This design was run with modified .lib files in place of the original ASAP7 PDK's. Gate delays, capacitances and power were changed (see the excerpt below), so these are not the results of the original ASAP7. The PDK's .lef, .gds and wire RC files are unchanged.

File: src/rtl/wb_data_master_if.sv
// Data-memory bus bundle between the CPU-side initiator (master) and the memory responder (slave).
// ack_i may be driven combinationally from stb_o by the responder.
interface wb_data_master_if;
  logic [31:0] adr_o;
  logic [31:0] dat_o;
  logic [31:0] dat_i;
  logic        we_o;
  logic        stb_o;
  logic [3:0]  sel_o;
  logic        signext_o;
  logic        ack_i;

  modport master (
    output adr_o, dat_o, we_o, stb_o, sel_o, signext_o,
    input  dat_i, ack_i
  );

  modport slave (
    input  adr_o, dat_o, we_o, stb_o, sel_o, signext_o,
    output dat_i, ack_i
  );
endinterface

File: src/rtl/wb_data_master.sv
// Initiator for CPU load/store traffic: one bus cycle per request, read extension, timeout/size errors.
// Define ALIGN_CHECK_EN to reject misaligned half/word accesses without issuing a bus cycle.
module wb_data_master #(
  parameter int TIMEOUT_CYCLES = 255,
  parameter int TW             = 8
) (
  input  logic                    clk,
  input  logic                    rst,
  input  logic                    cpu_req,
  input  logic                    cpu_we,
  input  logic [1:0]              cpu_size,
  input  logic                    cpu_unsigned,
  input  logic [31:0]             cpu_addr,
  input  logic [31:0]             cpu_wdata,
  output logic                    cpu_stall,
  output logic                    cpu_done,
  output logic [31:0]             cpu_rdata,
  output logic                    cpu_err,
  wb_data_master_if.master        bus
);

  typedef enum logic [1:0] {
    IDLE = 2'd0,
    BUSY = 2'd1,
    RESP = 2'd2
  } state_t;

  typedef enum logic [1:0] {
    SZ_BYTE = 2'b00,
    SZ_HALF = 2'b01,
    SZ_WORD = 2'b10,
    SZ_ILL  = 2'b11
  } size_t;

  // A zero TIMEOUT_CYCLES keeps the counter running but never aborts.
  localparam bit            TO_EN   = (TIMEOUT_CYCLES != 0);
  localparam logic [TW-1:0] TO_LAST = TW'((TIMEOUT_CYCLES > 0) ? TIMEOUT_CYCLES - 1 : 0);

  state_t        state_q;
  state_t        state_d;
  size_t         size_q;
  logic [TW-1:0] to_cnt_q;

  logic req_illegal;
  logic req_misaligned;
  logic req_reject;
  logic to_hit;

  function automatic logic [3:0] size_mask(input logic [1:0] sz);
    logic [3:0] m;
    m = 4'b0000;
    case (sz)
      SZ_BYTE: m = 4'b0001;
      SZ_HALF: m = 4'b0011;
      SZ_WORD: m = 4'b1111;
      default: m = 4'b0000;
    endcase
    return m;
  endfunction

  // Unsigned requests zero-fill; signed ones replicate the top bit of the accessed lane.
  function automatic logic [31:0] extend_rdata(input logic [31:0] d, input size_t sz,
                                               input logic uns);
    logic [31:0] r;
    r = d;
    case (sz)
      SZ_BYTE: r = {{24{~uns & d[7]}},  d[7:0]};
      SZ_HALF: r = {{16{~uns & d[15]}}, d[15:0]};
      default: r = d;
    endcase
    return r;
  endfunction

  assign req_illegal = (cpu_size == SZ_ILL);

`ifdef ALIGN_CHECK_EN
  assign req_misaligned = ((cpu_size == SZ_HALF) && cpu_addr[0]) ||
                          ((cpu_size == SZ_WORD) && (cpu_addr[1:0] != 2'b00));
`else
  assign req_misaligned = 1'b0;
`endif

  assign req_reject = req_illegal | req_misaligned;
  assign to_hit     = TO_EN && (to_cnt_q == TO_LAST);
  assign cpu_stall  = cpu_req & ~cpu_done;

  // NOTE: sequential state uses non-blocking assignments so every register samples pre-edge values.
  always_ff @(posedge clk) begin
    if (rst) begin
      state_q <= IDLE;
    end else begin
      state_q <= state_d;
    end
  end

  // NOTE: state_d gets its default before the case so no path leaves it unassigned (no latch).
  always_comb begin
    state_d = state_q;
    case (state_q)
      IDLE: begin
        if (cpu_req) begin
          state_d = req_reject ? RESP : BUSY;
        end
      end
      BUSY: begin
        if (bus.ack_i || to_hit) begin
          state_d = RESP;
        end
      end
      RESP:    state_d = IDLE;
      default: state_d = IDLE;
    endcase
  end

  always_ff @(posedge clk) begin
    if (rst) begin
      bus.stb_o     <= 1'b0;
      bus.we_o      <= 1'b0;
      bus.sel_o     <= 4'b0000;
      bus.adr_o     <= 32'h0;
      bus.dat_o     <= 32'h0;
      bus.signext_o <= 1'b0;
      cpu_done      <= 1'b0;
      cpu_err       <= 1'b0;
      cpu_rdata     <= 32'h0;
      size_q        <= SZ_BYTE;
      to_cnt_q      <= '0;
    end else begin
      cpu_done <= 1'b0;
      case (state_q)
        IDLE: begin
          to_cnt_q <= '0;
          if (cpu_req) begin
            if (req_reject) begin
              cpu_done  <= 1'b1;
              cpu_err   <= 1'b1;
              cpu_rdata <= 32'h0;
            end else begin
              bus.stb_o     <= 1'b1;
              bus.we_o      <= cpu_we;
              bus.sel_o     <= size_mask(cpu_size);
              bus.adr_o     <= cpu_addr;
              bus.dat_o     <= cpu_wdata;
              bus.signext_o <= cpu_unsigned;
              size_q        <= size_t'(cpu_size);
            end
          end
        end
        BUSY: begin
          if (bus.ack_i) begin
            // we_o still holds the request direction at this edge.
            bus.stb_o <= 1'b0;
            bus.we_o  <= 1'b0;
            bus.sel_o <= 4'b0000;
            cpu_done  <= 1'b1;
            cpu_err   <= 1'b0;
            cpu_rdata <= bus.we_o ? 32'h0 : extend_rdata(bus.dat_i, size_q, bus.signext_o);
          end else begin
            to_cnt_q <= to_cnt_q + TW'(1);
            if (to_hit) begin
              bus.stb_o <= 1'b0;
              cpu_done  <= 1'b1;
              cpu_err   <= 1'b1;
              cpu_rdata <= 32'h0;
            end
          end
        end
        RESP: begin
          to_cnt_q <= '0;
        end
        default: begin
          to_cnt_q <= '0;
        end
      endcase
    end
  end

endmodule

File: src/flat_wrapper.sv
// flat-port wrapper written by rule: the top's interface ports become plain ports
module wb_data_master_flat 
#(
  parameter int TIMEOUT_CYCLES = 255,
  parameter int TW             = 8
)
  (clk, rst, cpu_req, cpu_we, cpu_size, cpu_unsigned, cpu_addr, cpu_wdata, cpu_stall, cpu_done, cpu_rdata, cpu_err, bus_adr_o, bus_dat_o, bus_we_o, bus_stb_o, bus_sel_o, bus_signext_o, bus_dat_i, bus_ack_i);
  wb_data_master_if bus_i ();
  input  logic clk;
  input  logic rst;
  input  logic cpu_req;
  input  logic cpu_we;
  input  logic [1:0] cpu_size;
  input  logic cpu_unsigned;
  input  logic [31:0] cpu_addr;
  input  logic [31:0] cpu_wdata;
  output logic cpu_stall;
  output logic cpu_done;
  output logic [31:0] cpu_rdata;
  output logic cpu_err;
  output wire logic [$bits(bus_i.adr_o)-1:0] bus_adr_o;
  output wire logic [$bits(bus_i.dat_o)-1:0] bus_dat_o;
  output wire logic [$bits(bus_i.we_o)-1:0] bus_we_o;
  output wire logic [$bits(bus_i.stb_o)-1:0] bus_stb_o;
  output wire logic [$bits(bus_i.sel_o)-1:0] bus_sel_o;
  output wire logic [$bits(bus_i.signext_o)-1:0] bus_signext_o;
  input wire logic [$bits(bus_i.dat_i)-1:0] bus_dat_i;
  input wire logic [$bits(bus_i.ack_i)-1:0] bus_ack_i;
  assign bus_adr_o = bus_i.adr_o;
  assign bus_dat_o = bus_i.dat_o;
  assign bus_we_o = bus_i.we_o;
  assign bus_stb_o = bus_i.stb_o;
  assign bus_sel_o = bus_i.sel_o;
  assign bus_signext_o = bus_i.signext_o;
  assign bus_i.dat_i = bus_dat_i;
  assign bus_i.ack_i = bus_ack_i;
  wb_data_master #(.TIMEOUT_CYCLES(TIMEOUT_CYCLES), .TW(TW)) u_core (.clk(clk), .rst(rst), .cpu_req(cpu_req), .cpu_we(cpu_we), .cpu_size(cpu_size), .cpu_unsigned(cpu_unsigned), .cpu_addr(cpu_addr), .cpu_wdata(cpu_wdata), .cpu_stall(cpu_stall), .cpu_done(cpu_done), .cpu_rdata(cpu_rdata), .cpu_err(cpu_err), .bus(bus_i));
endmodule
File: config.mk
export PLATFORM = asap7
export DESIGN_NAME = wb_data_master_flat
export DESIGN_NICKNAME = d
export VERILOG_FILES = /design/src/rtl/wb_data_master_if.sv /design/src/rtl/wb_data_master.sv /design/src/flat_wrapper.sv
export SDC_FILE = /design/constraint.sdc
export NUM_CORES = 1
export LEC_CHECK = 0
export ABC_AREA = 1
export BUFFER_PORTS_ARGS = -buffer_cell BUFx4_ASAP7_75t_R
export CORE_MARGIN = 1.5
export CORE_UTILIZATION = 52
export CORNER = TC
export DETAILED_ROUTE_END_ITERATION = 8
export PLACE_DENSITY = 0.94
export SYNTH_ARGS = -nofsm -noshare
export SYNTH_HDL_FRONTEND = slang
export SYNTH_SLANG_ARGS = --single-unit
export TC_NLDM_LIB_FILES = /design/modified/asap7sc7p5t_AO_RVT_TT_nldm_211120.lib /design/modified/asap7sc7p5t_INVBUF_RVT_TT_nldm_220122.lib /design/modified/asap7sc7p5t_OA_RVT_TT_nldm_211120.lib /design/modified/asap7sc7p5t_SIMPLE_RVT_TT_nldm_211120.lib /design/modified/asap7sc7p5t_SEQ_RVT_TT_nldm_220123.lib
File: constraint.sdc
# times in ps, capacitances in fF
create_clock -name clk -period 190 [get_ports clk]
set_input_delay 57 -clock clk [delete_from_list [all_inputs] [get_ports clk]]
set_output_delay 57 -clock clk [all_outputs]
set_load 3 [all_outputs]
File: asap7_excerpts/config.mk
# From asap7/config.mk (excerpt)
# A value set with ?= is a default, which the design's own settings replace.
export DONT_USE_CELLS          = *x1p*_ASAP7* *xp*_ASAP7*
export DONT_USE_CELLS          += SDF* ICG*
export PLACE_DENSITY ?= 0.60
export MIN_ROUTING_LAYER       ?= M2
export MIN_CLK_ROUTING_LAYER   ?= M4
export MAX_ROUTING_LAYER       ?= M7
File: asap7_excerpts/tech.lef
# From asap7/lef/asap7_tech_1x_201209.lef (excerpt)
LAYER M1
  TYPE ROUTING ;
  DIRECTION VERTICAL ;
  PITCH 0.036 ;
  WIDTH 0.018 ;
END M1
LAYER M2
  TYPE ROUTING ;
  DIRECTION HORIZONTAL ;
  WIDTH 0.018 ;
  PITCH 0.045 0.036 ;
END M2
LAYER M3
  TYPE ROUTING ;
  DIRECTION VERTICAL ;
  PITCH 0.036 ;
  WIDTH 0.018 ;
END M3
LAYER M4
  TYPE ROUTING ;
  DIRECTION HORIZONTAL ;
  PITCH 0.048 ;
  WIDTH 0.024 ;
END M4
LAYER M5
  TYPE ROUTING ;
  DIRECTION VERTICAL ;
  PITCH 0.048 ;
  WIDTH 0.024 ;
END M5
LAYER M6
  TYPE ROUTING ;
  DIRECTION HORIZONTAL ;
  PITCH 0.064 ;
  WIDTH 0.032 ;
END M6
LAYER M7
  TYPE ROUTING ;
  DIRECTION VERTICAL ;
  PITCH 0.064 ;
  WIDTH 0.032 ;
  TYPE ROUTING ;
  DIRECTION VERTICAL ;
END M7
# From asap7/lef/asap7sc7p5t_28_R_1x_220121a.lef (excerpt)
SITE asap7sc7p5t
  CLASS CORE ;
  SIZE 0.054 BY 0.270 ;
END asap7sc7p5t
File: asap7_excerpts/setRC.tcl
# From asap7/setRC.tcl (excerpt)
# kohm/um and fF/um, for estimates until the routed wires are extracted.
set_layer_rc -layer M2 -resistance 4.62311E-02 -capacitance 1.84542E-01
set_layer_rc -layer M3 -resistance 3.63251E-02 -capacitance 1.53955E-01
set_layer_rc -layer M4 -resistance 2.03083E-02 -capacitance 1.89434E-01
set_layer_rc -layer M5 -resistance 1.93005E-02 -capacitance 1.71593E-01
set_layer_rc -layer M6 -resistance 1.18619E-02 -capacitance 1.76146E-01
set_layer_rc -layer M7 -resistance 1.25311E-02 -capacitance 1.47030E-01
set_wire_rc -signal -resistance 3.23151E-02 -capacitance 1.73323E-01
set_wire_rc -clock -resistance 5.13971E-02 -capacitance 1.44549E-01
File: asap7_excerpts/modified/cells.lib
/* modified .lib: these are not the original PDK's values */
/* An excerpt, not the whole library; the values are the modified ones that the flow read. It holds,
   for a selection of cell families, the type with the most instances after synthesis of the first
   run. Some cells of the worst setup path after synthesis of the first run are included. Delay
   tables are given for some arcs of that path, cut to the rows and columns near its slews and
   loads. The other tables are samples, cut to their first index points. All files have the units
   and conditions of the first. Other cells, attributes and tables are omitted. */
/* /design/modified/asap7sc7p5t_AO_RVT_TT_nldm_211120.lib (modified) */
library (asap7sc7p5t_AO_RVT_TT_nldm_211120) {
  delay_model : table_lookup;
  capacitive_load_unit (1,ff);
  leakage_power_unit : "1pW";
  time_unit : "1ps";
  voltage_unit : "1V";
  input_threshold_pct_fall : 50;
  input_threshold_pct_rise : 50;
  nom_voltage : 0.7;
  output_threshold_pct_fall : 50;
  output_threshold_pct_rise : 50;
  slew_lower_threshold_pct_fall : 10;
  slew_lower_threshold_pct_rise : 10;
  slew_upper_threshold_pct_fall : 90;
  slew_upper_threshold_pct_rise : 90;
  lu_table_template (delay_template_7x7_x1) {
    variable_1 : input_net_transition;
    variable_2 : total_output_net_capacitance;
  }
  cell (AO21x1_ASAP7_75t_R) {
    area : 0.08748;
    pin (Y) {
      direction : output;
      function : "(A1 * A2) + (B)";
      timing () {
        related_pin : "A1";
        timing_sense : positive_unate;
        timing_type : combinational;
        cell_rise (delay_template_7x7_x1) {
          index_1 ("10, 20, 40, 80");
          index_2 ("0.72, 1.44");
          values ( \
            "10.0502, 11.8989", \
            "11.2004, 13.0511", \
            "12.9963, 14.8787", \
            "15.4953, 17.434" \
          );
        }
      }
    }
    pin (A1) {
      direction : input;
      capacitance : 0.511543;
    }
    pin (A2) {
      direction : input;
      capacitance : 0.524418;
    }
    pin (B) {
      direction : input;
      capacitance : 0.525078;
    }
  }
  cell (AOI21x1_ASAP7_75t_R) {
    area : 0.11664;
    leakage_power () {
      value : 76.1754;
    }
    pin (Y) {
      direction : output;
      function : "(!A1 * !B) + (!A2 * !B)";
    }
    pin (A1) {
      direction : input;
      capacitance : 1.02352;
    }
    pin (A2) {
      direction : input;
      capacitance : 0.886226;
    }
    pin (B) {
      direction : input;
      capacitance : 1.04362;
    }
  }
}
/* /design/modified/asap7sc7p5t_INVBUF_RVT_TT_nldm_220122.lib (modified) */
library (asap7sc7p5t_INVBUF_RVT_TT_nldm_211120) {
  lu_table_template (delay_template_7x7_x1) {
    variable_1 : input_net_transition;
    variable_2 : total_output_net_capacitance;
  }
  power_lut_template (power_template_7x7_x1) {
    variable_1 : input_transition_time;
    variable_2 : total_output_net_capacitance;
  }
  cell (BUFx2_ASAP7_75t_R) {
    area : 0.0729;
    leakage_power () {
      value : 94.1339;
    }
    pin (Y) {
      direction : output;
      function : "A";
    }
    pin (A) {
      direction : input;
      capacitance : 0.448794;
    }
  }
  cell (BUFx3_ASAP7_75t_R) {
    area : 0.08748;
    pin (Y) {
      direction : output;
      function : "A";
      timing () {
        related_pin : "A";
        timing_sense : positive_unate;
        timing_type : combinational;
        cell_rise (delay_template_7x7_x1) {
          index_1 ("5, 10");
          index_2 ("2.88, 5.76, 11.52");
          values ( \
            "17.3881, 21.525, 29.2434", \
            "19.113, 23.2474, 30.9745" \
          );
        }
      }
    }
    pin (A) {
      direction : input;
      capacitance : 0.528856;
    }
  }
  cell (BUFx4f_ASAP7_75t_R) {
    area : 0.11664;
    pin (Y) {
      direction : output;
      function : "A";
      timing () {
        related_pin : "A";
        timing_sense : positive_unate;
        timing_type : combinational;
        cell_rise (delay_template_7x7_x1) {
          index_1 ("5, 10, 20");
          index_2 ("5.76, 11.52");
          values ( \
            "19.3257, 25.2465", \
            "21.0374, 26.9651", \
            "24.2378, 30.13" \
          );
        }
      }
    }
    pin (A) {
      direction : input;
      capacitance : 0.84352;
    }
  }
  cell (INVx1_ASAP7_75t_R) {
    area : 0.04374;
    leakage_power () {
      value : 51.6704;
    }
    pin (Y) {
      direction : output;
      function : "!A";
      timing () {
        related_pin : "A";
        timing_sense : negative_unate;
        timing_type : combinational;
        cell_rise (delay_template_7x7_x1) {
          index_1 ("5, 10, 20");
          index_2 ("0.72, 1.44");
          values ( \
            "4.835, 6.88887", \
            "6.08955, 8.13113", \
            "8.11524, 10.688" \
          );
        }
      }
      internal_power () {
        related_pin : "A";
        rise_power (power_template_7x7_x1) {
          index_1 ("5, 10");
          index_2 ("0.72, 1.44");
          values ( \
            "0.133734, 0.137233", \
            "0.127861, 0.131162" \
          );
        }
      }
    }
    pin (A) {
      direction : input;
      capacitance : 0.508341;
    }
  }
}
/* /design/modified/asap7sc7p5t_OA_RVT_TT_nldm_211120.lib (modified) */
library (asap7sc7p5t_OA_RVT_TT_nldm_211120) {
  lu_table_template (delay_template_7x7_x1) {
    variable_1 : input_net_transition;
    variable_2 : total_output_net_capacitance;
  }
  power_lut_template (power_template_7x7_x1) {
    variable_1 : input_transition_time;
    variable_2 : total_output_net_capacitance;
  }
  cell (OA21x2_ASAP7_75t_R) {
    area : 0.10206;
    leakage_power () {
      value : 218.721;
    }
    pin (Y) {
      direction : output;
      function : "(A1 * B) + (A2 * B)";
      internal_power () {
        related_pin : "B";
        when : "(!A1 * A2)";
        rise_power (power_template_7x7_x1) {
          index_1 ("5, 10, 20");
          index_2 ("1.44, 2.88, 5.76");
          values ( \
            "0.145887, 0.152937, 0.16009", \
            "0.142777, 0.149614, 0.15695", \
            "0.139262, 0.142428, 0.150395" \
          );
        }
      }
    }
    pin (A1) {
      direction : input;
      capacitance : 0.549137;
    }
    pin (A2) {
      direction : input;
      capacitance : 0.579042;
    }
    pin (B) {
      direction : input;
      capacitance : 0.566927;
    }
  }
  cell (OAI21x1_ASAP7_75t_R) {
    area : 0.11664;
    pin (Y) {
      direction : output;
      function : "(!A1 * !A2) + (!B)";
      timing () {
        related_pin : "A1";
        timing_sense : negative_unate;
        timing_type : combinational;
        cell_fall (delay_template_7x7_x1) {
          index_1 ("10, 20, 40");
          index_2 ("0.72, 1.44");
          values ( \
            "4.47889, 5.5843", \
            "5.33521, 6.62867", \
            "6.61955, 8.20192" \
          );
        }
      }
    }
    pin (A1) {
      direction : input;
      capacitance : 1.10128;
    }
    pin (A2) {
      direction : input;
      capacitance : 0.942972;
    }
    pin (B) {
      direction : input;
      capacitance : 1.23818;
    }
  }
}
/* /design/modified/asap7sc7p5t_SIMPLE_RVT_TT_nldm_211120.lib (modified) */
library (asap7sc7p5t_SIMPLE_RVT_TT_nldm_211120) {
  lu_table_template (delay_template_7x7_x1) {
    variable_1 : input_net_transition;
    variable_2 : total_output_net_capacitance;
  }
  cell (AND2x2_ASAP7_75t_R) {
    area : 0.08748;
    leakage_power () {
      value : 91.3695;
    }
    pin (Y) {
      direction : output;
      function : "(A * B)";
      timing () {
        related_pin : "A";
        timing_sense : positive_unate;
        timing_type : combinational;
        cell_rise (delay_template_7x7_x1) {
          index_1 ("5, 10");
          index_2 ("1.44, 2.88, 5.76");
          values ( \
            "15.8935, 18.8242, 23.9161", \
            "16.8842, 19.8061, 24.9176" \
          );
        }
      }
    }
    pin (A) {
      direction : input;
      capacitance : 0.555825;
    }
    pin (B) {
      direction : input;
      capacitance : 0.60527;
    }
  }
  cell (NAND2x1_ASAP7_75t_R) {
    area : 0.08748;
    leakage_power () {
      value : 111.307;
    }
    pin (Y) {
      direction : output;
      function : "(!A) + (!B)";
      timing () {
        related_pin : "A";
        timing_sense : negative_unate;
        timing_type : combinational;
        cell_rise (delay_template_7x7_x1) {
          index_1 ("5, 10, 20, 40");
          index_2 ("0.72, 1.44, 2.88, 5.76");
          values ( \
            "10.2733, 13.2079, 18.9316, 30.2787", \
            "11.9716, 15.0025, 20.707, 32.0624", \
            "15.5932, 18.567, 24.3422, 35.697", \
            "21.1182, 25.0671, 31.8237, 43.2844" \
          );
        }
      }
    }
    pin (A) {
      direction : input;
      capacitance : 1.02979;
    }
    pin (B) {
      direction : input;
      capacitance : 1.02994;
    }
  }
  cell (NOR2x1_ASAP7_75t_R) {
    area : 0.08748;
    leakage_power () {
      value : 86.1659;
    }
    pin (Y) {
      direction : output;
      function : "(!A * !B)";
      timing () {
        related_pin : "A";
        timing_sense : negative_unate;
        timing_type : combinational;
        cell_rise (delay_template_7x7_x1) {
          index_1 ("5, 10");
          index_2 ("0.72, 1.44");
          values ( \
            "8.45149, 11.0064", \
            "9.82071, 12.3957" \
          );
        }
      }
    }
    pin (A) {
      direction : input;
      capacitance : 1.06144;
    }
    pin (B) {
      direction : input;
      capacitance : 1.07821;
    }
  }
  cell (OR3x1_ASAP7_75t_R) {
    area : 0.08748;
    leakage_power () {
      value : 102.738;
    }
    pin (Y) {
      direction : output;
      function : "(A) + (B) + (C)";
      timing () {
        related_pin : "A";
        timing_sense : positive_unate;
        timing_type : combinational;
        cell_rise (delay_template_7x7_x1) {
          index_1 ("5, 10, 20");
          index_2 ("0.72, 1.44, 2.88");
          values ( \
            "10.3777, 12.7647, 17.3009", \
            "11.6847, 14.0672, 18.6106", \
            "13.9272, 16.3155, 20.8639" \
          );
        }
      }
    }
    pin (A) {
      direction : input;
      capacitance : 0.644745;
    }
    pin (B) {
      direction : input;
      capacitance : 0.602838;
    }
    pin (C) {
      direction : input;
      capacitance : 0.603149;
    }
  }
}
/* /design/modified/asap7sc7p5t_SEQ_RVT_TT_nldm_220123.lib (modified) */
library (asap7sc7p5t_SEQ_RVT_TT_nldm_220123) {
  lu_table_template (delay_template_7x7) {
    variable_1 : input_net_transition;
    variable_2 : total_output_net_capacitance;
  }
  power_lut_template (passive_power_template_7x1) {
    variable_1 : input_transition_time;
  }
  cell (DFFHQNx1_ASAP7_75t_R) {
    area : 0.2916;
    leakage_power () {
      value : 172.303;
    }
    pin (QN) {
      direction : output;
      function : "IQN";
      timing () {
        related_pin : "CLK";
        timing_sense : non_unate;
        timing_type : rising_edge;
        cell_rise (delay_template_7x7) {
          index_1 ("5, 10");
          index_2 ("0.72, 1.44");
          values ( \
            "37.5085, 41.4068", \
            "38.889, 42.7918" \
          );
        }
      }
    }
    pin (CLK) {
      direction : input;
      capacitance : 0.498473;
      internal_power () {
        when : "(!D * !QN)";
        fall_power (passive_power_template_7x1) {
          index_1 ("5, 10");
          values ( \
            "0.482023, 0.47914" \
          );
        }
      }
    }
    pin (D) {
      direction : input;
      capacitance : 0.586763;
    }
    ff (IQN,IQNN) {
      clocked_on : "CLK";
      next_state : "!D";
    }
  }
}
# results with the modified .lib
Cells and area after synthesis of the first run, for the excerpt's cell types
Cells by type: OA21x2 (count 132, total area 13.472 sq um); INVx1 (count 118, total area 5.161 sq um); DFFHQNx1 (count 116, total area 33.826 sq um); OAI21x1 (count 63, total area 7.348 sq um); AOI21x1 (count 44, total area 5.132 sq um); BUFx2 (count 26, total area 1.895 sq um); NAND2x1 (count 19, total area 1.662 sq um); AND2x2 (count 18, total area 1.575 sq um); AO21x1 (count 15, total area 1.312 sq um); NOR2x1 (count 11, total area 0.962 sq um); BUFx3 (count 7, total area 0.612 sq um); OR3x1 (count 6, total area 0.525 sq um); BUFx4f (count 3, total area 0.350 sq um); other types (11) (count 23, total area 3.339 sq um); all cells (count 601, total area 77.172 sq um).

Cell delays on the worst setup path before layout of the first run
No wires, ideal clock.

Path kind: input port to flip-flop. Input arrival: 57.0 ps.

Arc by arc: BUFx3 (pins A -> Y, transitions fall -> fall, input slew 0.0 ps, fanout 5, load 4.70 fF, cell delay 19.1 ps, arrival at the output 76.1 ps); NAND2x1 (pins A -> Y, transitions fall -> rise, input slew 14.9 ps, fanout 3, load 2.10 fF, cell delay 19.4 ps, arrival at the output 95.5 ps); AO21x1 (pins A1 -> Y, transitions rise -> rise, input slew 25.7 ps, fanout 1, load 0.53 fF, cell delay 11.2 ps, arrival at the output 106.8 ps); BUFx3 (pins A -> Y, transitions rise -> rise, input slew 5.8 ps, fanout 5, load 4.73 fF, cell delay 20.3 ps, arrival at the output 127.1 ps); BUFx4f (pins A -> Y, transitions rise -> rise, input slew 17.7 ps, fanout 10, load 11.01 fF, cell delay 28.9 ps, arrival at the output 156.0 ps); OAI21x1 (pins A1 -> Y, transitions rise -> fall, input slew 27.5 ps, fanout 1, load 0.89 fF, cell delay 6.1 ps, arrival at the output 162.1 ps); AOI21x1 (pins A2 -> Y, transitions fall -> rise, input slew 8.0 ps, fanout 1, load 0.59 fF, cell delay 5.9 ps, arrival at the output 168.0 ps).

Data arrival time: 168.0 ps. Data required time: 173.8 ps. Path slack: 5.8 ps.

# results with the modified .lib
==> results by group, run 1 <==
Power and ir drop
  • Pint: 1.466 mW
  • Sequential Power Share: 33.7%
  • Leakage power: 117.8 nW
  • Pwr Density: 16720 mW/mm²
  • Sw power: 0.6072 mW
  • Combinational fraction of design power: 28.8%
  • Clock share of power: 37.5%
  • Sw Share: 29.29%
  • Max IR drop VDD: 7450 µV

STA
  • Final WS setup: -27.02 ps
  • Max Clock Skew: 3.918 ps
  • Fin. max-slew vios: 0
  • Worst rel slew slack: 78.93%
  • Setup-failing EPs final: 106
  • Hold Vio Cnt, Final: 0
  • Crit share post-route: 114.2%
  • Maximum clock frequency: 4.608 GHz
  • Worst-margin pin slew: 67.44 ps
  • Tmin final: 217.0 ps
  • RSZ-0062 raised after global routing: yes

GRT
  • Grt ovf: 0
  • Number of global-route vias before repair: 6769
  • First-pass GRT wire length: 3.588 mm
  • Overall fraction of global-route tracks in use: 12.55%
  • Largest net degree at the start of global routing: 30

Clock tree
  • Clk buf depth: 2
  • H-Tree Depth: 4
  • CTS Buf Count: 17
  • TritonCTS Sinks: 116
  • Root Buffer: BUFx4
  • Hold-fix buffers, CTS: 0
  • Worst-Skew Late Latency: 76 ps
  • CTS tree: done
  • Clock Pin Slew Worst Setup and Hold Paths: 13 ps

Yosys
  • Syn nets: 705
  • Synthesized area per cell: 0.1284 µm²
  • Largest area contributor in the netlist: DFFHQNx1
  • Cells after synthesis: 601
  • Synth area leaders: DFFHQNx1 (44%), OA21x2 (17%), OAI21x1 (9.5%)
  • Synth Register Bits: 116
  • Post-synth top area share: 43.83%
  • Register area share after synthesis: 43.83%
  • Synth cell types: 24
  • Mapped Area: 77.17 µm²
  • Ys Warns: 1

Status
  • Status: finished, violations left
  • Violated checks: negative setup slack

Layout
  • Post-route design area: 124.0 µm²
  • Area Overhead vs Synth: 60.70%
  • Fin nets: 1064
  • Ant diodes: 0
  • Share of cells above drive strength 1: 67.49%
  • Non-Filler Instances: 1060

Setup path
  • R2r setup slk: 8 ps
  • Setup crit end kind: primary output
  • Critical Path AT: 160 ps
  • Worst-path cell chain: AND2x2 > BUFx6f
  • Worst Path Required: 133 ps
  • Crit Path Class: flip-flop to primary output
  • Crit path largest cell delay: 46 ps
  • Crit-path max FO: 2
  • Crit start category: flip-flop
  • Crit-path slowest cell: DFFHQNx1

Drt
  • Initial DRC Count: 178
  • TritonRoute pass-1 iters: 4
  • Via density: 6.748
  • M2 wire length: 815 µm
  • DRC: 0
  • Total Wirelength: 2.707 mm
  • Wire per inst: 2.554 µm
  • M4 WL: 403 µm
  • Via count: 7153
  • DR WL M3: 1.331 mm
  • Post-route ant nets: 0

Floorplan
  • # IOs: 210
  • Initial Utilization: 53.46%
  • Row cnt: 44
  • Die area: 230.5 µm²
  • Core area: 144.3 µm²
  • Die X: 15.18 µm
  • Die H: 15.18 µm

Placement
  • Placed cells: 894
  • Dpl hpwl: 1.564 mm
  • Placed cell area: 101.2 µm²
  • GP Congestion: 0.5964
  • PortBufs: 209
  • Place WS: 6.474 ps

Worst hold path
  • Hold Crit Class: primary input to flip-flop

Flow run
  • Number of max-cap violations: 0
worst max-delay path, delay by kind of cell (launching register included):
| kind | cells | cell delay, ps |
|---|---|---|
| flops | 1 | 46 |
| simple gates | 1 | 21 |
| buf+inv | 1 | 17 |
final cells by class:
cell class,count,area (µm²)
Sequential cell,116,33.83
Clock buffer,25,4.826
Tap cell,88,2.566
Clock inverter,6,0.3208
Multi-Input combinational cell,321,33.67
Fill cell,484,20.32
Inverter,121,6.576
Timing Repair Buffer,383,42.24
cell usage in the layout, fill, tap and decap left out, drive strengths merged:
| cell type | n |
|---|---|
| BUF | 408 |
| OA21 | 132 |
| INV | 127 |
| DFFHQN | 116 |
| OAI21 | 63 |
| AOI21 | 44 |
| NAND2 | 21 |
| AND2 | 19 |
| AO21 | 15 |
| NOR2 | 12 |
| OR3 | 6 |
| AND3 | 3 |
| OA211 | 3 |
| OR4 | 1 |
| AO31 | 1 |
| AOI22 | 1 |
metrics by stage:
step / hold slack (ps) / setup TNS, ps / total power, mW / util, %
after global placement: 38.01 / 0 / 1.155 / 70.10
after detailed placement: 37.90 / 0 / 1.163 / 70.10
after global routing: 1.581 / -1934 / 2.117 / 85.92
after CTS: 4.688 / -1134 / 2.006 / 82.33
final: 6.550 / -1191 / 2.073 / 85.92
after floorplan: 36.31 / 0 / 0.9949 / -
path summary, 6_finish.rpt:
kind                                                      start                          endpoint  cells past startpoint
worst min-delay path                                  bus_ack_i       u_core.cpu_err$_SDFFE_PP0P_                      3
worst max register to register   u_core.state_q[1]$_SDFFE_PP0P_  u_core.cpu_rdata[3]$_SDFFE_PP0P_                      6
worst max-delay path                 u_core.cpu_done$_SDFF_PP0_                         cpu_stall                      2
worst min register to register  u_core.to_cnt_q[4]$_SDFFE_PP0N_   u_core.to_cnt_q[4]$_SDFFE_PP0N_                      1
Yosys cell counts, drive strengths merged:
cell    instances
DFFHQN        116
OAI21          63
OA211           3
AND3            3
AOI21          44
OR4             1
BUF            43
NOR2           12
AND2           19
INV           121
AO31            1
NAND2          21
AO21           15
OR3             6
AOI22           1
OA21          132
kinds of logic after synthesis:
logic type	share of synthesized area [%]
compound gates	36.27
buf+inv	12.54
flops	43.83
simple gates	7.349
sequential cells by signal (all words and copies together), names as in the netlist:
register and flops:
u_core.bus.adr_o 32, u_core.bus.dat_o 32, u_core.cpu_rdata 32, u_core.to_cnt_q 8
u_core.bus.sel_o 3, u_core.size_q 2, u_core.state_q 2, u_core.bus.signext_o 1
u_core.bus.stb_o 1, u_core.bus.we_o 1, u_core.cpu_done 1, u_core.cpu_err 1
layer usage:
layer  part of all wire, %  vias up  global-route usage, %
M3                      49      654                  26.24
M6                       0        0                      0
M1                       -     2642                      -
M4                      15      131                  7.781
M5                     5.8        0                  4.503
M2                      30     3726                  22.57
M7                       0        -                      0
power by group through the flow:
stage | logic, mW | clock network, mW | registers [mW]
after CTS | 0.549 | 0.765 | 0.691
final | 0.598 | 0.777 | 0.698
after global placement | 0.451 | 0 | 0.704
after detailed placement | 0.458 | 0 | 0.705
after global routing | 0.617 | 0.801 | 0.699
after floorplan | 0.293 | 0 | 0.702
what timing repair did:
action,4_1_cts,5_1_grt
resized for setup,260,37
pin swaps,1,0
setup endpoints to repair,106,106
setup buffers,82,53
No activity file was read; power rests on OpenSTA's default activity.
==> run 2: changes to the inputs <==
--- a/config.mk
+++ b/config.mk
@@ -11,6 +11,7 @@
 export CORE_UTILIZATION = 52
 export CORNER = TC
 export DETAILED_ROUTE_END_ITERATION = 8
+export MAX_ROUTING_LAYER = M5
 export PLACE_DENSITY = 0.94
 export SYNTH_ARGS = -nofsm -noshare
 export SYNTH_HDL_FRONTEND = slang
# results with the modified .lib
==> results by group, run 2 (synthesis results as in run 1) <==
STA
  • RSZ-0062 raised after global routing: yes (unchanged)
  • Fin. max-slew vios: 0 (unchanged)
  • Maximum clock frequency: 4.660 GHz (was 4.608 GHz)
  • Worst rel slew slack: 79.02% (was 78.93%)
  • Final WS setup: -24.59 ps (was -27.02 ps)
  • Crit share post-route: 112.9% (was 114.2%)
  • Worst-margin pin slew: 67.12 ps (was 67.44 ps)
  • Tmin final: 214.6 ps (was 217.0 ps)
  • Max Clock Skew: 7.906 ps (was 3.918 ps)
  • Hold Vio Cnt, Final: 0 (unchanged)
  • Final TNS setup: -1366 ps (was -1191 ps)
  • Setup-failing EPs final: 106 (unchanged)

Placement
  • PortBufs: 209 (unchanged)
  • Dpl hpwl: 1.575 mm (was 1.564 mm)
  • Place WS: 6.148 ps (was 6.474 ps)
  • GP Congestion: 0.6558 (was 0.5964)

Power and ir drop
  • Pwr Density: 16610 mW/mm² (was 16720 mW/mm²)
  • Sequential Power Share: 34.0% (was 33.7%)
  • Combinational fraction of design power: 28.9% (was 28.8%)
  • Max IR drop VDD: 7583 µV (was 7450 µV)
  • Sw Share: 29.22% (was 29.29%)
  • Sw power: 0.5996 mW (was 0.6072 mW)
  • Leakage power: 117.4 nW (was 117.8 nW)
  • Pint: 1.452 mW (was 1.466 mW)
  • Clock share of power: 37.1% (was 37.5%)

Clock tree
  • TritonCTS Sinks: 116 (unchanged)
  • H-Tree Depth: 4 (unchanged)
  • Worst-Skew Late Latency: 80 ps (was 76 ps)
  • CTS Buf Count: 17 (unchanged)
  • Clock Pin Slew Worst Setup and Hold Paths: 14 ps (was 13 ps)
  • Root Buffer: BUFx4 (unchanged)
  • Clk buf depth: 2 (unchanged)
  • CTS tree: done (unchanged)

Floorplan
  • Initial Utilization: 53.46% (unchanged)
  • Die H: 15.18 µm (unchanged)
  • Core area: 144.3 µm² (unchanged)
  • # IOs: 210 (unchanged)
  • Die X: 15.18 µm (unchanged)
  • Die area: 230.5 µm² (unchanged)
  • Row cnt: 44 (unchanged)

GRT
  • First-pass GRT wire length: 3.495 mm (was 3.588 mm)
  • Grt ovf: 0 (unchanged)
  • Number of global-route vias before repair: 6726 (was 6769)
  • Overall fraction of global-route tracks in use: 15.83% (was 12.55%)
  • Largest net degree at the start of global routing: 30 (unchanged)

Setup path
  • Cells on worst reg2reg path: 6 (unchanged)
  • Worst Path Required: 133 ps (about the same)
  • Crit-path max FO: 2 (unchanged)
  • Setup crit end kind: primary output (unchanged)
  • Critical Path AT: 158 ps (was 160 ps)
  • Crit Path Class: flip-flop to primary output (unchanged)
  • Crit start category: flip-flop (unchanged)

Layout
  • Area Overhead vs Synth: 60.06% (was 60.70%)
  • Commonest non-fill, non-tap cells in the layout: BUFx3 (151), OA21x2 (132), BUFx6f (130) (was BUFx3 (156), OA21x2 (132), BUFx6f (131))
  • Filler cell count in the final layout: 463 (was 484)
  • Final core occ: 85.58% (was 85.92%)
  • Ant diodes: 0 (unchanged)
  • Fin nets: 1059 (was 1064)
  • Largest registers in the final layout: u_core.bus.adr_o: 32 flops, u_core.bus.dat_o: 32 flops, u_core.cpu_rdata: 32 flops (unchanged)
  • Most common cell after layout, fill and taps aside: BUFx3 (unchanged)
  • Share of cells above drive strength 1: 67.81% (was 67.49%)

Drt
  • M4 WL: 389 µm (was 403 µm)
  • Initial DRC Count: 152 (was 178)
  • Total Wirelength: 2.635 mm (was 2.707 mm)
  • Post-route ant nets: 0 (unchanged)
  • DRC: 0 (unchanged)
  • M2 wire length: 803 µm (was 815 µm)
  • Wire per inst: 2.500 µm (was 2.554 µm)
  • DR WL M3: 1.318 mm (was 1.331 mm)
  • TritonRoute pass-1 iters: 3 (was 4)
  • Via count: 6960 (was 7153)
  • Via density: 6.603 (was 6.748)

Status
  • Violated checks: negative setup slack (unchanged)
  • Status: finished, violations left (unchanged)

Worst hold path
  • WHS Path Cells: 3 (unchanged)
  • Hold Crit Class: primary input to flip-flop (unchanged)

Flow run
  • Number of max-cap violations: 0 (unchanged)
[run 2: cell types whose count changed in the layout (fill, tap and decap cells not counted)]
cell / previous run / this run
BUFx6f: 131 / 130
INVx1: 37 / 32
BUFx3: 156 / 151
INVx3: 2 / 3
INVx2: 88 / 92
[run 2: per-stage QoR]
stage | hold WS (ps) | instance area [µm²] | total power [mW] | instances
after global placement | 37.99 | 101.2 | 1.155 | 894
after floorplan | 36.31 | 77.17 | 0.9949 | 601
after global routing | 0.5925 | 123.5 | 2.097 | 1054
final | 5.567 | 123.5 | 2.052 | 1054
after CTS | 3.821 | 118.0 | 1.987 | 999
after detailed placement | 37.90 | 101.2 | 1.163 | 894
[run 2: layer usage]
metal	vias up	track usage (%)	share of wire (%)
M1	2631	-	-
M5	0	4.948	4.6
M7	-	-	0
M4	111	8.365	15
M3	603	25.06	50
M6	0	-	0
M2	3615	21.20	30
[run 2: worst paths after layout]
kind	from	endpoint	slack [ps]
hold / removal	cpu_addr[16]	u_core.bus.adr_o[16]$_SDFFE_PP0P_	6
setup / recovery	u_core.cpu_done$_SDFF_PP0_	cpu_stall	-25
hold reg to reg	u_core.to_cnt_q[4]$_SDFFE_PP0N_	u_core.to_cnt_q[4]$_SDFFE_PP0N_	39
setup reg to reg	u_core.state_q[1]$_SDFFE_PP0P_	u_core.cpu_rdata[2]$_SDFFE_PP0P_	7
[run 2: power groups by stage]
stage	clock network [mW]	registers, mW	logic, mW
finish	0.761	0.698	0.593
CTS	0.753	0.691	0.544
global route	0.789	0.699	0.610
global placement	0	0.704	0.451
detailed placement	0	0.705	0.458
floorplan	0	0.702	0.293
[run 2: area by class of cell]
class,instances,area (µm²),area share [%]
clock buffers,24,4.680,3.789
clock inverters,6,0.3499,0.2833
inverters,121,6.634,5.371
multi-input cells,321,33.67,27.25
flip-flops and latches,116,33.83,27.38
well taps,88,2.566,2.077
repair buffers,378,41.80,33.84
[run 2: what timing repair did]
| item | in CTS | in global routing |
|---|---|---|
| endpoints found under the setup margin | 106 | 106 |
| hold buffers | 0 | 0 |
| resized for setup | 255 | 46 |
| pin swaps | 1 | 0 |
| setup buffers | 75 | 55 |
[run 2: worst max-delay path, cell delays in order, from the launching register on]
cell and delay, ps:
DFFHQNx1 45, AND2x2 20, BUFx6f 17
==> run 3: changes to the inputs <==
--- a/config.mk
+++ b/config.mk
@@ -5,14 +5,15 @@
 export SDC_FILE = /design/constraint.sdc
 export NUM_CORES = 1
 export LEC_CHECK = 0
-export ABC_AREA = 1
 export BUFFER_PORTS_ARGS = -buffer_cell BUFx4_ASAP7_75t_R
+export CELL_PAD_IN_SITES_DETAIL_PLACEMENT = 0
+export CELL_PAD_IN_SITES_GLOBAL_PLACEMENT = 2
 export CORE_MARGIN = 1.5
-export CORE_UTILIZATION = 52
+export CORE_UTILIZATION = 31
 export CORNER = TC
 export DETAILED_ROUTE_END_ITERATION = 8
 export MAX_ROUTING_LAYER = M5
-export PLACE_DENSITY = 0.94
+export PLACE_DENSITY = 0.92
 export SYNTH_ARGS = -nofsm -noshare
 export SYNTH_HDL_FRONTEND = slang
 export SYNTH_SLANG_ARGS = --single-unit
# results with the modified .lib
==> results by group, run 3 <==
Drt
  • TritonRoute pass-1 iters: 4 (was 3)
  • Post-route ant nets: 0 (unchanged)
  • Wire per inst: 2.007 µm (was 2.500 µm)
  • DRC: 0 (unchanged)
  • Via density: 6.091 (was 6.603)
  • Initial DRC Count: 102 (was 152)
  • Via count: 6012 (was 6960)
  • Total Wirelength: 1.981 mm (was 2.635 mm)

Clock tree
  • H-Tree Depth: 4 (unchanged)
  • CTS Buf Count: 17 (unchanged)
  • Root Buffer: BUFx4 (unchanged)
  • TritonCTS Sinks: 116 (unchanged)
  • Clk buf depth: 2 (unchanged)
  • Worst-Skew Late Latency: 77 ps (was 80 ps)
  • CTS tree: done (unchanged)
  • Clock Pin Slew Worst Setup and Hold Paths: 16 ps (was 14 ps)

STA
  • Final TNS setup: -1262 ps (was -1366 ps)
  • RSZ-0062 raised after global routing: yes (unchanged)
  • Setup-failing EPs final: 106 (unchanged)
  • Max Clock Skew: 4.936 ps (was 7.906 ps)
  • Hold Vio Cnt, Final: 0 (unchanged)
  • Fin. max-slew vios: 0 (unchanged)
  • Crit share post-route: 112.1% (was 112.9%)
  • Final WS setup: -22.99 ps (was -24.59 ps)
  • Worst rel slew slack: 68.21% (was 79.02%)
  • Min Hold Slack: 4.254 ps (was 5.567 ps)
  • Tmin final: 213.0 ps (was 214.6 ps)
  • Maximum clock frequency: 4.695 GHz (was 4.660 GHz)
  • Worst-margin pin slew: 101.7 ps (was 67.12 ps)

Yosys
  • Cell with the most instances after synthesis: DFFHQNx1 (was OA21x2)
  • Mapped Area: 73.48 µm² (was 77.17 µm²)
  • Synth async-reset ratio: 0% (unchanged)
  • Largest area contributor in the netlist: DFFHQNx1 (unchanged)
  • Register area share after synthesis: 46.03% (was 43.83%)
  • Synth area leaders: DFFHQNx1 (46%), OA211x2 (11%), NAND2x1 (8.8%) (was DFFHQNx1 (44%), OA21x2 (17%), OAI21x1 (9.5%))
  • Syn nets: 658 (was 705)
  • Main flop type after synthesis: DFFHQNx1 (unchanged)
  • Synth cell types: 28 (was 24)
  • Synthesized area per cell: 0.1326 µm² (was 0.1284 µm²)
  • Ys Warns: 1 (unchanged)
  • Synth Register Bits: 116 (unchanged)
  • Post-synth top cells: DFFHQNx1 (116), INVx1 (115), NAND2x1 (74), OA211x2 (68), BUFx6f (34) (was OA21x2 (132), INVx1 (118), DFFHQNx1 (116), OAI21x1 (63), AOI21x1 (44))
  • Post-synth top area share: 46.03% (was 43.83%)
  • Cells after synthesis: 554 (was 601)

Setup path
  • Crit-path max FO: 2 (unchanged)
  • Crit start category: flip-flop (unchanged)
  • Setup crit end kind: primary output (unchanged)
  • Worst Path Required: 133 ps (about the same)
  • Critical path's top delay family: flip-flops (unchanged)
  • Critical Path AT: 156 ps (was 158 ps)
  • Crit Path Class: flip-flop to primary output (unchanged)
  • Crit path largest cell delay: 42 ps (was 45 ps)
  • Crit-path slowest cell: DFFHQNx1 (unchanged)
  • Buf/Inv on CP: 1 (unchanged)
  • Worst-path cell chain: AND2x2 > BUFx6f (unchanged)

GRT
  • Overall fraction of global-route tracks in use: 8.894% (was 15.83%)
  • Largest net degree at the start of global routing: 62 (was 30)
  • First-pass GRT wire length: 2.974 mm (was 3.495 mm)
  • Grt ovf: 0 (unchanged)
  • Number of global-route vias before repair: 5532 (was 6726)

Placement
  • Placed cells: 837 (was 894)
  • Place WS: -9.834 ps (was 6.148 ps)
  • GP Congestion: 0.5425 (was 0.6558)
  • PortBufs: 209 (unchanged)
  • Placed cell area: 93.79 µm² (was 101.2 µm²)
  • Dpl hpwl: 1.364 mm (was 1.575 mm)

Power and ir drop
  • Leakage power: 100.2 nW (was 117.4 nW)
  • Sequential Power Share: 32.6% (was 34.0%)
  • Sw power: 0.6010 mW (was 0.5996 mW)
  • Pint: 1.530 mW (was 1.452 mW)
  • Final Power: 2.132 mW (was 2.052 mW)
  • Sw Share: 28.20% (was 29.22%)
  • Pwr Density: 18340 mW/mm² (was 16610 mW/mm²)
  • Clock share of power: 43.3% (was 37.1%)
  • Combinational fraction of design power: 24.0% (was 28.9%)
  • Max IR drop VDD: 6364 µV (was 7583 µV)

Layout
  • Commonest non-fill, non-tap cells in the layout: BUFx3 (125), BUFx6f (118), DFFHQNx1 (116) (was BUFx3 (151), OA21x2 (132), BUFx6f (130))
  • Final core occ: 50.11% (was 85.58%)
  • Largest registers in the final layout: u_core.bus.adr_o: 32 flops, u_core.bus.dat_o: 32 flops, u_core.cpu_rdata: 32 flops (unchanged)
  • Post-route design area: 116.2 µm² (was 123.5 µm²)
  • Share of cells above drive strength 1: 55.54% (was 67.81%)
  • Non-Filler Instances: 987 (was 1054)
  • Area Overhead vs Synth: 58.14% (was 60.06%)
  • Fin nets: 966 (was 1059)
  • Most common cell after layout, fill and taps aside: BUFx3 (unchanged)
  • Ant diodes: 0 (unchanged)
  • Filler cell count in the final layout: 1068 (was 463)

Floorplan
  • Core area: 231.9 µm² (was 144.3 µm²)
  • # IOs: 210 (unchanged)
  • Die area: 338.4 µm² (was 230.5 µm²)
  • Die X: 18.40 µm (was 15.18 µm)
  • Die H: 18.40 µm (was 15.18 µm)
  • Initial Utilization: 31.69% (was 53.46%)
  • Row cnt: 56 (was 44)

Status
  • Status: finished, violations left (unchanged)
  • Violated checks: negative setup slack (unchanged)

Flow run
  • Number of max-cap violations: 0 (unchanged)

Worst hold path
  • Hold Crit Class: primary input to flip-flop (unchanged)
run 3: changes by cell type in the layout (fill, tap and decap cells not counted), moves of 42 or more:
cell	previous run	this run
AOI21x1	44	2
INVx1	32	109
INVx2	92	6
NAND2x1	19	74
OA211x2	3	68
OA21x2	132	2
OAI21x1	63	2
run 3: timing repair:
action | in CTS | in global routing
resized for setup | 213 | 4
endpoints found under the setup margin | 106 | 136
setup buffers | 66 | 36
hold buffers | 7 | 8
pin swaps | 1 | 2
hold endpoints to repair | 7 | 8
cloned | 0 | 1
run 3: path summary, 6_finish.rpt:
kind                            slack, ps                                 to  cells past startpoint                         startpoint
worst max register to register          6         u_core.cpu_done$_SDFF_PP0_                      4    u_core.to_cnt_q[2]$_SDFFE_PP0N_
worst min-delay path                    4  u_core.bus.dat_o[20]$_SDFFE_PP0P_                      2                      cpu_wdata[20]
worst min register to register         46  u_core.cpu_rdata[16]$_SDFFE_PP0P_                      2  u_core.cpu_rdata[16]$_SDFFE_PP0P_
worst max-delay path                  -23                          cpu_stall                      2         u_core.cpu_done$_SDFF_PP0_
run 3: power groups by stage:
stage / clock (mW) / sequential (mW) / combinational (mW)
floorplan: 0 / 0.717 / 0.246
global placement: 0 / 0.722 / 0.387
detailed placement: 0 / 0.722 / 0.389
finish: 0.923 / 0.696 / 0.512
global route: 0.960 / 0.698 / 0.535
CTS: 0.935 / 0.696 / 0.485
run 3: routing by layer:
layer | GRT usage, % | part of all wire (%) | vias to the layer above | routed length (µm)
M7 | - | 0 | - | 0
M6 | - | 0 | 0 | 0
M5 | 3.772 | 7.9 | 0 | 156
M4 | 2.807 | 8.3 | 138 | 165
M3 | 11.93 | 43 | 345 | 860
M2 | 15.34 | 40 | 3097 | 798
M1 | - | - | 2432 | -
run 3: logic make-up after synthesis:
| family | count (synthesis) | synth area share, % |
|---|---|---|
| buffers and inverters | 188 | 17.84 |
| and+or+nand+nor | 106 | 13.02 |
| AOI/OAI and AO/OA | 141 | 22.46 |
| xor gates and xnor gates | 3 | 0.6548 |
| DFF | 116 | 46.03 |
run 3: final cells by class:
type	instances	area, µm²	share of cell area [%]
clock buffer	21	5.118	4.404
clock inverter	11	2.464	2.120
inverter	115	5.118	4.404
multi-input combinational	251	26.67	22.95
sequential	116	33.83	29.11
tap	112	3.266	2.811
timing repair buffer	361	39.75	34.20
